--- src/rtl/led_chaser_monitor.sv ---
// Reader/checker for the one-hot LED chaser bus: tracks lamp position and step direction,
// counts legal steps, and flags illegal patterns, illegal jumps and a stalled chaser.
module led_chaser_monitor #(
  parameter int WIDTH        = 8,
  parameter int POS_W        = $clog2(WIDTH),
  parameter int CNT_W        = 16,
  parameter int STALL_CYCLES = 2**20
) (
  input  logic             iCLK,
  input  logic             iRST_N,
  input  logic [WIDTH-1:0] iLED,
  input  logic             iCLR,
  output logic [POS_W-1:0] oPOS,
  output logic             oVALID,
  output logic             oDIR,
  output logic             oSTEP,
  output logic [CNT_W-1:0] oSTEPS,
  output logic             oERR,
  output logic             oSTALL
);

  // state | meaning
  // IDLE  | waiting for a one-hot sample to lock onto
  // TRACK | following legal single-position steps
  // FAULT | illegal pattern or jump seen; sticky until iCLR
  typedef enum logic [1:0] {ST_IDLE, ST_TRACK, ST_FAULT} state_t;

  localparam int              SC_W      = $clog2(STALL_CYCLES + 1);
  localparam logic [SC_W-1:0] STALL_MAX = SC_W'(STALL_CYCLES);

  state_t             r_state, w_state_nx;
  logic [WIDTH-1:0]   r_sync1, r_s, r_prev;
  logic [SC_W-1:0]    r_cnt, w_cnt_nx;
  logic [POS_W-1:0]   r_pos, w_pos_nx, w_idx;
  logic [CNT_W-1:0]   r_steps, w_steps_nx;
  logic               r_valid, w_valid_nx;
  logic               r_dir, w_dir_nx;
  logic               r_step, w_step_nx;
  logic               r_err, w_err_nx;
  logic               r_stall, w_stall_nx;
  logic               w_onehot;
  logic [WIDTH-1:0]   w_rotr, w_rotl;
  logic [CNT_W-1:0]   w_steps_inc;

  assign w_onehot    = (r_s != '0) && ((r_s & (r_s - WIDTH'(1))) == '0);
  assign w_rotr      = {r_prev[0], r_prev[WIDTH-1:1]};
  assign w_rotl      = {r_prev[WIDTH-2:0], r_prev[WIDTH-1]};
  assign w_steps_inc = (r_steps == '1) ? r_steps : r_steps + CNT_W'(1);

  always_comb begin
    w_idx = '0;
    for (int i = 0; i < WIDTH; i++)
      if (r_s[i]) w_idx = POS_W'(i);
  end

  always_ff @(posedge iCLK or negedge iRST_N) begin
    if (!iRST_N) begin
      r_sync1 <= '0;
      r_s     <= '0;
      r_prev  <= '0;
      r_state <= ST_IDLE;
      r_cnt   <= '0;
      r_pos   <= '0;
      r_steps <= '0;
      r_valid <= 1'b0;
      r_dir   <= 1'b0;
      r_step  <= 1'b0;
      r_err   <= 1'b0;
      r_stall <= 1'b0;
    end else begin
      r_sync1 <= iLED;
      r_s     <= r_sync1;
      r_prev  <= r_s;
      r_state <= w_state_nx;
      r_cnt   <= w_cnt_nx;
      r_pos   <= w_pos_nx;
      r_steps <= w_steps_nx;
      r_valid <= w_valid_nx;
      r_dir   <= w_dir_nx;
      r_step  <= w_step_nx;
      r_err   <= w_err_nx;
      r_stall <= w_stall_nx;
    end
  end

  always_comb begin
    w_state_nx = r_state;
    w_cnt_nx   = r_cnt;
    w_pos_nx   = r_pos;
    w_steps_nx = r_steps;
    w_valid_nx = r_valid;
    w_dir_nx   = r_dir;
    w_step_nx  = 1'b0;
    w_err_nx   = r_err;
    w_stall_nx = 1'b0;
    if (iCLR) begin
      // clear wins over any step decided this cycle
      w_state_nx = ST_IDLE;
      w_cnt_nx   = '0;
      w_steps_nx = '0;
      w_valid_nx = 1'b0;
      w_err_nx   = 1'b0;
    end else begin
      unique case (r_state)
        ST_IDLE: begin
          w_valid_nx = 1'b0;
          if (w_onehot) begin
            w_state_nx = ST_TRACK;
            w_valid_nx = 1'b1;
            w_pos_nx   = w_idx;
            w_cnt_nx   = '0;
          end
        end
        ST_TRACK: begin
          if (r_s == r_prev) begin
            w_cnt_nx   = (r_cnt == STALL_MAX) ? r_cnt : r_cnt + SC_W'(1);
            w_stall_nx = (w_cnt_nx == STALL_MAX);
          end else if (r_s == w_rotr || r_s == w_rotl) begin
            w_step_nx  = 1'b1;
            w_dir_nx   = (r_s == w_rotr);
            w_pos_nx   = w_idx;
            w_steps_nx = w_steps_inc;
            w_cnt_nx   = '0;
          end else begin
            w_state_nx = ST_FAULT;
            w_err_nx   = 1'b1;
            w_valid_nx = 1'b0;
            w_cnt_nx   = '0;
          end
        end
        ST_FAULT: begin
          w_err_nx   = 1'b1;
          w_valid_nx = 1'b0;
        end
        default: w_state_nx = ST_IDLE;
      endcase
    end
  end

  assign oPOS   = r_pos;
  assign oVALID = r_valid;
  assign oDIR   = r_dir;
  assign oSTEP  = r_step;
  assign oSTEPS = r_steps;
  assign oERR   = r_err;
  assign oSTALL = r_stall;

endmodule
--- config.mk ---
export PLATFORM = asap7
export DESIGN_NAME = led_chaser_monitor
export DESIGN_NICKNAME = d
export VERILOG_FILES = /design/src/rtl/led_chaser_monitor.sv
export SDC_FILE = /design/constraint.sdc
export NUM_CORES = 1
export LEC_CHECK = 0
export BUFFER_PORTS_ARGS = -buffer_cell BUFx2_ASAP7_75t_R
export CAP_MARGIN = 10
export CORE_UTILIZATION = 25
export CORNER = BC
export DETAILED_ROUTE_END_ITERATION = 12
export GPL_ROUTABILITY_DRIVEN = 0
export GPL_TIMING_DRIVEN = 1
export HOLD_SLACK_MARGIN = 3.0
export PLACE_DENSITY = 0.51
export RECOVER_POWER = 25
export SETUP_SLACK_MARGIN = 2.0
export SLEW_MARGIN = 0
export SYNTH_ARGS = -nofsm -noshare
export SYNTH_HDL_FRONTEND = slang
export SYNTH_SLANG_ARGS = --single-unit
--- constraint.sdc ---
# times in ps, capacitances in fF
create_clock -name iCLK -period 611 [get_ports iCLK]
set_clock_uncertainty 20 [all_clocks]
set_input_delay 61.1 -clock iCLK [delete_from_list [all_inputs] [get_ports iCLK]]
set_output_delay 61.1 -clock iCLK [all_outputs]
set_load 5 [all_outputs]
### Yosys cells after proc, flatten, opt, wreduce, memory -nomap -nowiden

Index checks and enable logic that the tools add are counted.

* flip-flop bits (word level): 71
* input port bits: 11
* output and inout port bits: 24
* word-level logic and storage cells: 95

* add/subtract/negate cells: 3
* equality and inequality tests: 17
* muxes and demuxes: 42
* bitwise operators: 3
* reduce and logical (&&, ||, !) cells: 18

Operators with widths (number)
* $mux 21: 4
* $mux 16: 5
* $eq 21x21->1 const B: 2
* $pmux 21 s2: 1
* $eq 8x8->1: 3
* $mux 3: 8
* $add 21x1->21 const B: 1
* $add 16x1->16 const B: 1
* $eq 16x16->1 const B: 1
* $mux 1: 15
* $ne 2x2->1 const B: 6
* $reduce_and 4->1: 3
* $mux 2: 5
* $ne 3x3->1 const B: 3
* $and 8x8->8: 1
* $logic_not 8->1: 1
* $reduce_bool 8->1: 1
* $sub 8x1->8 const B: 1
* $pmux 2 s3: 1
* $pmux 3 s2: 1
* $reduce_and 3->1: 2
* $reduce_bool 2->1: 3
* $reduce_bool 3->1: 2
* $reduce_and 5->1: 1
* 10 further kinds: 11

### Logic depth before layout (Yosys ltp)

Gate-level depths: netlist of run 1.

* depth after elaboration: 10
* depth in mapped cells: 9
* gate-level depth less buffers: 6

### Worst setup path before layout of run 1

OpenSTA, ideal clock, no wires.

* path kind: flip-flop to flip-flop
* from: reg r_cnt[0]
* to: reg r_stall (netlist: oSTALL)
* library setup time: 15.1 ps
* arrival time: 241.6 ps
* required time: 575.9 ps
* setup slack: 334.2 ps
* stages on the path, launching flop included: 10
* path buffers: 3
* period minus slack after synthesis: 276.8 ps
* cell sequence: DFFASRHQNx1 > BUFx6f > OR5x1 > BUFx6f > OR4x1 > BUFx6f > OR2x6 > OR3x1 > XNOR2x2 > AND5x1

* word-level cells in the longest chain between the ends: 6
* elaborated cells between the ends (all ways): 7
* those cells by class: add/sub (1); eq/ne (2); mux (4)

RTL lines
* from (decl): line 33 `logic [SC_W-1:0] r_cnt, w_cnt_nx;`
* from (signal assigned): line 75 `r_cnt <= w_cnt_nx;`
* $add 21x1->21 / $eq 21x21->1 (equally long branches): line 116 `w_cnt_nx = (r_cnt == STALL_MAX) ? r_cnt : r_cnt + SC_W'(1);`
* $mux 21 *: line 116
* $eq 21x21->1 *: line 117 `w_stall_nx = (w_cnt_nx == STALL_MAX);`
* $mux 1 *: line 115 `if (r_s == r_prev) begin`
* $mux 1 *: line 104 `unique case (r_state)`
* $mux 1 *: line 96 `if (iCLR) begin`
* via w_stall_nx: line 40 `logic r_stall, w_stall_nx;`
* to (signal assigned): line 82 `r_stall <= w_stall_nx;`
* to (decl): line 40

The timed path passes the listed nets; every way through them passes the cells marked *.
A chain may end at the register's enable or synchronous reset.

### Worst setup path in the final report of run 1

* from: reg r_steps[0] (netlist: oSTEPS[0])
* to: reg r_steps[6] (netlist: oSTEPS[6])

* word-level cells in the longest chain between the ends: 6
* elaborated cells between the ends (all ways): 9
* those cells by class: add/sub (1); eq/ne (2); mux (5); reduce/logical (1)

RTL lines
* from (decl): line 35 `logic [CNT_W-1:0] r_steps, w_steps_nx;`
* from (signal assigned): line 77 `r_steps <= w_steps_nx;`
* $add 16x1->16: line 48 `assign w_steps_inc = (r_steps == '1) ? r_steps : r_steps + CNT_W'(1);`
* $mux 16: line 48
* $mux 16: line 118 `end else if (r_s == w_rotr || r_s == w_rotl) begin`
* $mux 16: line 115
* $mux 16: line 104
* $mux 16: line 96

Parallel ways exist; a longest one is shown, timed or not. The select of a mux whose other input is x is not followed.

==> results of run 1 <==
[area by class of cell]
type / count / area, um2
fillers: 1060 / 161
flip-flops and latches: 71 / 26.9
multi-input cells: 244 / 26.5
repair buffers: 50 / 3.65
well taps: 112 / 3.27
tie cells: 71 / 3.11
inverters: 57 / 2.49
clock inverters: 7 / 1.90
clock buffers: 9 / 0.919
[power breakdown]
part / switching [uW] / leakage [uW] / internal, uW / total (uW)
sequential: 10.2 / 0.00769 / 121 / 131
combinational: 20.9 / 0.0234 / 22.7 / 43.5
clock: 81.7 / 0.00138 / 47.2 / 129
[sequential cells by signal, summed over array words and instances (netlist names)]
register,flops
oDIR,1
oERR,1
oPOS,3
oSTALL,1
oSTEP,1
oSTEPS,16
oVALID,1
r_cnt,21
r_prev,8
r_s,8
r_state,2
r_sync1,8
[logic make-up after synthesis]
family                   count (synthesis)
AO/OA/AOI/OAI                           90
XOR/XNOR                                31
adder cells (fa/ha/maj)                  1
buffers and inverters                   84
flip-flops                              71
other                                    1
AND/OR/NAND/NOR                        122
[through the flow]
stage / hold slack (ps) / instances / utilization / area (um2)
2_1_floorplan: 10.8 / 470 / - / 61.2
6_report: 7.19 / 621 / 0.300 / 68.7
5_1_grt: 6.50 / 621 / 0.300 / 68.7
3_5_place_dp: 11.1 / 589 / 0.282 / 64.7
4_1_cts: 5.73 / 621 / 0.300 / 68.7
3_3_place_gp: 10.9 / 589 / 0.282 / 64.7
[cell usage in the layout, fill, tap and decap left out, drive strengths merged]
master,instances
OR4,8
OR3,13
AOI211,1
OR2,9
BUF,59
TIEHI,71
XNOR2,29
AND3,22
CKINVDC,5
AND5,5
MAJ,1
NAND3,2
INV,59
OAI22,5
OA211,4
AO22,1
AO21,30
OA31,2
XOR2,2
OR5,5
NOR2,19
NOR3,1
AO32,6
AND4,15
NAND2,17
DFFASRHQN,71
AOI21,9
AND2,6
OA21,20
OAI21,12
[worst reg2reg max path, stage by stage, from the launching register on]
cell and delay (ps):
DFFASRHQNx1 50, OR4x1 36, OR5x1 49, OA21x2 25, AND3x1 56, NAND3x1 50
AND3x1 22
[how the worst min path moves through the flow]
stage	from	end	slack, ps	cells after the start
floorplan	r_sync1[0]$_DFF_PN0_	r_s[0]$_DFF_PN0_	11	1
finish	iCLR	oERR$_DFFE_PN0P_	7	2
global route	iCLR	oERR$_DFFE_PN0P_	7	2
detailed placement	r_sync1[7]$_DFF_PN0_	r_s[7]$_DFF_PN0_	11	1
global placement	r_sync1[7]$_DFF_PN0_	r_s[7]$_DFF_PN0_	11	1
CTS	iCLR	oERR$_DFFE_PN0P_	6	2
[routing by layer]
layer  up-vias  GRT usage
M3         158     0.0925
M1        1484          -
M5           0     0.0124
M2        2166     0.0933
M7           -          0
M4          34     0.0178
M6           0          0
==> impl_metrics.yaml, run 1 <==
status:
  status: "finished, final reports clean"
floorplan:
  core_um2: 229
  die-area_um2: 297
  rows: 56
  initial_core_util: 0.253
  io_pins: 35
  dieHeight_um: 17.2
  die_w_um: 17.2
yosys:
  syn_inst: 400
  synth_top_flop_cell: "DFFASRHQNx1"
  syn_area_um2: 58.1
  synth-simple-area-share: 0.200
  synth_comb_area_leader: "simple AND/OR/NAND/NOR gates"
  synth.avg_cell_area_um2: 0.145
  yosysMostFrequentCell: "DFFASRHQNx1"
  synthDistinctLibCells: 33
  synth-compound-area-share: 0.168
  synth-async-reset-ratio: 1.00
  synth-seq-area-share: 0.463
  synth-xor-area-share: 0.0858
  netlist_top_cells_count: "DFFASRHQNx1 (71), INVx1 (57), AO21x1 (29)"
  ys_seq_elements: 71
  synth_top_area_cell: "DFFASRHQNx1"
  yosys.area.top_type_share: 0.463
  synth_fa_ha_area_frac: 0.00226
  yosys_warnings: 1
  synth_area_leaders: "DFFASRHQNx1 (46%), XNOR2x2 (7.7%), AO21x1 (4.4%), INVx1 (4.3%), OA21x2 (3.5%)"
run:
  drv_cap: 0
critical_path:
  timing.rr.start: "oSTEPS[0]$_DFFE_PN0P_"
  crit_type: "reg2reg"
  reg2reg_slack_ps: 292
  timing.rr.end: "oSTEPS[6]$_DFFE_PN0P_"
  critPathArrivalTime_ps: 336
  crit_fanout: 22
  cp.depth: 6
  endpoint: "oSTEPS[6]$_DFFE_PN0P_"
  critical_path.top_delay_family: "simple AND/OR/NAND/NOR gates"
  crit_buf_inv: 0
  cp.required_ps: 629
  endpoint_kind: "register"
  r2r_cells: 6
  path_cells: "OR4x1 > OR5x1 > OA21x2 > AND3x1 > NAND3x1 > AND3x1"
  cp_common_cell: "AND3x1"
  crit_path_start_kind: "register"
  cp_slowest_cell: "AND3x1"
  critical_path.startpoint: "oSTEPS[0]$_DFFE_PN0P_"
  cpPeakStageDelay_ps: 55
clock_network:
  clk_pin_slew_ps: 21
  cts_num_sinks: 71
  clock_latency_ps: 49
  cts_buffers: 9
  htreeDepth: 3
  cts_tree: "built"
  cts_buffer_depth: 2
  cts_hold_buf: 16
  post-cts-setup-buffer-count: 0
  root_buffer: "BUFx4"
  cts-resized-gates: 0
route:
  drc: 0
  wl_m3_um: 546
  drtIter0Drc: 121
  wl_m4_um: 72
  wire_per_inst_um: 1.71
  antenna_left: 0
  wl_um: 1060
  wl_m2_um: 418
  highest_layer: "M5"
  via_per_inst: 6.19
  drt-pass1-iter-count: 4
  num_vias: 3842
power:
  power_density_nw_per_um2: 4420
  power.static_leakage_uw: 0.0325
  power.total_uw: 304
  peakVddDrop_mv: 1.40
global_route:
  grt_first_pass_wirelength_um: 1730
  grt_usage: 0.0443
  first_global_vias: 3677
  grt_max_degree: 72
  overflow: 0
min_path:
  hold_path.class: "in2reg"
sta:
  period_minus_slack_ps: 319
  rsz0062_at_grt: "no"
  slew_viol_final: 0
  finalCritPeriodShare: 0.522
  setup_violations: 0
  final.setup.tns_ps: 0
  maxSlewHeadroom: 0.0699
  tightestPinTransition_ps: 298
  fin_ws_ps: 292
  max_freq_ghz: 3.14
  finalHoldViolCount: 0
final_layout:
  drive_above_1_share: 0.273
  fin_nets: 515
  area_growth_pct: 18.2
  diodes: 0
place:
  numPortBuffers: 34
  pre_cts_slack_ps: 297
  dpl.hpwl_um: 734
Note: power is estimated with default switching activity, not from simulation.
==> run 2: changes to the inputs <==
Settings changed: PLACE_DENSITY 0.51 to 0.52.
Clock period 611 ps to 290 ps, I/O delays scaled along.
==> run 2 against run 1 <==
  * Via count increased by 7.2%
  * Largest power group unchanged
  * Total power grew 120%
  * Critical path depth up 1
  * Die area did not move
  * Clock power rose by 110%
  * Routed wire length up 7.6%
  * First-iteration DRC count shrank 8.3%
  * Critical endpoint unchanged
  * Final cell count increased by 8.4%
==> impl_metrics.yaml, run 2 (synthesized netlist as in run 1, its figures left out) <==
power:
  power_density_nw_per_um2: 9060
  power.static_leakage_uw: 0.0363
  peakVddDrop_mv: 2.62
critical_path:
  crit_type: "reg2reg"
  critPathArrivalTime_ps: 288
  endpoint_kind: "register"
  crit_fanout: 22
  timing.rr.start: "r_s[7]$_DFF_PN0_"
  crit_path_start_kind: "register"
  reg2reg_slack_ps: 18
  critical_path.startpoint: "r_s[7]$_DFF_PN0_"
  cp.required_ps: 306
final_layout:
  final_cell_mix: "BUFx2 (84), DFFASRHQNx1 (71), TIEHIx1 (71)"
  mostFrequentLayoutCell: "BUFx2"
  top_register: "r_cnt"
  diodes: 0
  area_growth_pct: 24.2
  largest_register_ffs: 21
  final_cell_area_um2: 72.2
  fin_nets: 567
  fin_cells: 673
  fill_cells: 1009
  drive_above_1_share: 0.340
place:
  placedCellCount: 609
  placed_cell_area_um2: 66.6
  numPortBuffers: 34
  pre_cts_slack_ps: 24.9
  dpl.hpwl_um: 794
clock_network:
  root_buffer: "BUFx4"
  clk_pin_slew_ps: 20
  cts_buffers: 9
  cts_buffer_depth: 2
  clock_latency_ps: 49
  cts_tree: "built"
  cts-resized-gates: 0
  cts_num_sinks: 71
  post-cts-setup-buffer-count: 0
  htreeDepth: 3
global_route:
  grt_max_degree: 38
  grt_usage: 0.0480
  overflow: 0
  grt_first_pass_wirelength_um: 1870
  first_global_vias: 3877
route:
  drtIter0Drc: 111
  drt-pass1-iter-count: 4
  via_per_inst: 6.12
  num_vias: 4118
  wl_um: 1150
  wire_per_inst_um: 1.70
  antenna_left: 0
  drc: 0
status:
  status: "finished, final reports clean"
sta:
  maxSlewHeadroom: 0.560
  final.setup.tns_ps: 0
  setup_violations: 0
  slew_viol_final: 0
  finalHoldViolCount: 0
  tightestPinTransition_ps: 141
  max_freq_ghz: 3.67
  hold_ws_ps: 10.2
  fin_ws_ps: 17.9
  finalCritPeriodShare: 0.938
  period_minus_slack_ps: 272
  rsz0062_at_grt: "no"
floorplan:
  initial_core_util: 0.253
  core_um2: 229
  die_w_um: 17.2
  io_pins: 35
  rows: 56
  die-area_um2: 297
  dieHeight_um: 17.2
min_path:
  hp-start: "r_sync1[3]$_DFF_PN0_"
  hold_path.class: "reg2reg"
run:
  drv_cap: 0
-- run 2: per-stage QoR --
stage | utilization | power, uW
floorplan | - | 356
global placement | 0.290 | 376
detailed placement | 0.290 | 377
CTS | 0.314 | 658
global route | 0.315 | 677
finish | 0.315 | 654
-- run 2: area by class of cell --
type / count / area, um2 / share of cell area
sequential: 71 / 26.9 / 0.373
tie: 71 / 3.11 / 0.0430
clock inverter: 6 / 1.02 / 0.0141
tap: 112 / 3.27 / 0.0452
multi-input combinational: 244 / 26.5 / 0.367
clock buffer: 10 / 1.15 / 0.0160
timing repair buffer: 102 / 7.76 / 0.107
inverter: 57 / 2.49 / 0.0345
-- run 2: path summary, 6_finish.rpt --
kind	end	cells after the start
worst max-delay path	oSTEPS[6]$_DFFE_PN0P_	7
min in group asynchronous	r_cnt[16]$_DFFE_PN0P_	5
worst max register to register	oSTEPS[6]$_DFFE_PN0P_	7
worst min register to register	r_s[3]$_DFF_PN0_	1
max in group asynchronous	r_cnt[18]$_DFFE_PN0P_	6
worst min-delay path	r_s[3]$_DFF_PN0_	1
-- run 2: per-layer routing --
layer / share of wire / wire, um / global-route usage
M4: 0.061 / 70 / 0.0192
M3: 0.52 / 590 / 0.0991
M6: 0 / 0 / 0
M2: 0.41 / 467 / 0.107
M5: 0.015 / 17 / 0.00812
M7: 0 / 0 / 0
-- run 2: timing repair --
| item | in CTS | in global routing |
|---|---|---|
| hold buffers | 46 | 2 |
| hold endpoints to repair | 86 | 2 |
| endpoints found under the setup margin | 0 | 0 |
-- run 2: power by group --
part / total (uW) / internal (uW) / switching (uW)
clock network: 271 / 114 / 157
logic: 113 / 58.8 / 53.8
registers: 271 / 255 / 16.2
-- run 2: worst max-delay path: stages (launching register included) --
cell and delay (ps):
DFFASRHQNx1 68, XNOR2x2 30, AND4x1 23, AO22x1 30
AND3x1 24, BUFx6f 19, AO21x1 18, AND3x1 18
==> run 3: changes to the inputs <==
Settings changed: CORE_ASPECT_RATIO set to 0.8.
==> run 3 against run 2 <==
  * Via count is 0.32% higher
  * Total power grew 0.29%
  * First-iteration DRC count shrank 8.1%
  * Combinational power about the same
  * Register-to-register slack gained 2 ps
  * Sequential cell count did not move
  * Global-route usage about the same
  * Core utilization shrank 0.10 points
  * Critical endpoint is now oSTALL$_DFF_PN0_
==> impl_metrics.yaml, run 3 (synthesized netlist as in run 1, its figures left out) <==
floorplan:
  dieHeight_um: 15.6
  io_pins: 35
  die-area_um2: 298
  initial_core_util: 0.253
  rows: 50
  core_um2: 230
  die_w_um: 19.0
power:
  net-switching-power_uw: 244
  pwr-share-seq: 0.413
  peakVddDrop_mv: 2.37
  p_sw_frac: 0.372
  power.total_uw: 656
  clockPowerShare: 0.418
  power.share.combinational: 0.170
  power_density_nw_per_um2: 9110
  power.static_leakage_uw: 0.0363
  p_int_uw: 412
global_route:
  grt_usage: 0.0477
  top_usage_layer: "M2"
  grtUsagem2: 0.116
  overflow: 0
  use_m3: 0.0899
  m4_usage: 0.0179
  grt_first_pass_wirelength_um: 1830
  first_global_vias: 3724
  grt_max_degree: 35
clock_network:
  htreeDepth: 3
  cts_buffer_depth: 2
  cts_num_sinks: 71
  cts_buffers: 9
  root_buffer: "BUFx4"
  clk_pin_slew_ps: 21
  cts_tree: "built"
  post-cts-setup-buffer-count: 0
  clock_latency_ps: 49
critical_path:
  critPathArrivalTime_ps: 286
  endpoint_kind: "register"
  cpPeakStageDelay_ps: 56
  crit_fanout: 7
  crit_type: "reg2reg"
  crit_buf_inv: 1
  crit_path_start_kind: "register"
  cp.required_ps: 306
  path_cells: "OR5x1 > BUFx3 > OR3x1 > OR4x1 > OA21x2 > AOI211x1 > AND5x1"
  cp_slowest_cell: "DFFASRHQNx1"
  critical_path.top_delay_family: "simple AND/OR/NAND/NOR gates"
sta:
  hold_ws_ps: 4.91
  fin_ws_ps: 19.8
  slew_viol_final: 0
  max_freq_ghz: 3.70
  setup_violations: 0
  period_minus_slack_ps: 270
  tightestPinTransition_ps: 127
  finalHoldViolCount: 0
  final.setup.tns_ps: 0
  rsz0062_at_grt: "no"
  finalCritPeriodShare: 0.932
  maxSlewHeadroom: 0.602
route:
  wl_um: 1140
  drt-pass1-iter-count: 4
  drtIter0Drc: 102
  antenna_left: 0
  num_vias: 4131
  drc: 0
  via_per_inst: 6.25
  wire_per_inst_um: 1.72
place:
  placed_cell_area_um2: 66.2
  pre_cts_slack_ps: 24.1
  numPortBuffers: 34
  dpl.hpwl_um: 799
final_layout:
  fill_cells: 1034
  final_cell_mix: "BUFx2 (84), DFFASRHQNx1 (71), TIEHIx1 (71)"
  drive_above_1_share: 0.340
  mostFrequentLayoutCell: "BUFx2"
  fin_nets: 567
  diodes: 0
  largest_register_ffs: 21
  final_cell_area_um2: 72.0
  area_growth_pct: 23.9
  top_register: "r_cnt"
min_path:
  hold_path.class: "in2reg"
status:
  status: "finished, final reports clean"
run:
  drv_cap: 0
-- run 3: cell types whose count changed in the layout (fill, tap and decap cells not counted), sizes merged --
cell and change:
BUF -1, CKINVDC +1
-- run 3: worst paths after layout --
| path | endpoint | slack [ps] | depth (start not counted) | from |
|---|---|---|---|---|
| hold / removal | r_state[1]$_DFFE_PN0P_ | 5 | 4 | iCLR |
| max in group asynchronous | oSTEPS[7]$_DFFE_PN0P_ | 163 | 7 | iRST_N |
| min in group asynchronous | oSTALL$_DFF_PN0_ | 9 | 6 | iRST_N |
| setup reg to reg | oSTALL$_DFF_PN0_ | 20 | 7 | r_cnt[2]$_DFFE_PN0P_ |
| setup / recovery | oSTALL$_DFF_PN0_ | 20 | 7 | r_cnt[2]$_DFFE_PN0P_ |
| hold reg to reg | r_s[0]$_DFF_PN0_ | 11 | 1 | r_sync1[0]$_DFF_PN0_ |
-- run 3: tightest hold or removal path: cells and delay by family --
kind                   cells  cell delay [ps]
buffers and inverters      3               46
AND/OR/NAND/NOR            1               11
-- run 3: layout make-up --
type / count / area, um2 / share of cell area
sequential: 71 / 26.9 / 0.374
multi-input combinational: 244 / 26.5 / 0.368
timing repair buffer: 102 / 7.76 / 0.108
tie: 71 / 3.11 / 0.0431
tap: 100 / 2.92 / 0.0405
inverter: 57 / 2.49 / 0.0346
clock inverter: 7 / 1.43 / 0.0198
clock buffer: 9 / 0.919 / 0.0128
-- run 3: power by group through the flow --
stage               Combinational (uW)  Clock [uW]  Sequential [uW]
finish                             112         274              271
global route                       117         291              272
CTS                                112         280              271
detailed placement                97.9           0              279
global placement                  97.5           0              278
floorplan                         85.3           0              271
-- run 3: per-layer routing --
metal	vias to the layer above	wire [um]
M1	1588	-
M2	2351	510
M3	163	535
M4	29	70
M5	0	21
M6	0	0
M7	-	0
-- run 3: per-stage QoR --
| stage | cells | utilization |
|---|---|---|
| after global routing | 661 | 0.314 |
| after CTS | 661 | 0.314 |
| final | 661 | 0.314 |
| after global placement | 597 | 0.288 |
| after floorplan | 470 | - |
| after detailed placement | 597 | 0.288 |
-- run 3: repair_timing --
| item | 4_1_cts | 5_1_grt |
|---|---|---|
| hold buffers | 48 | 0 |
| endpoints found under the hold margin | 86 | 0 |
| resized for setup | 0 | 0 |
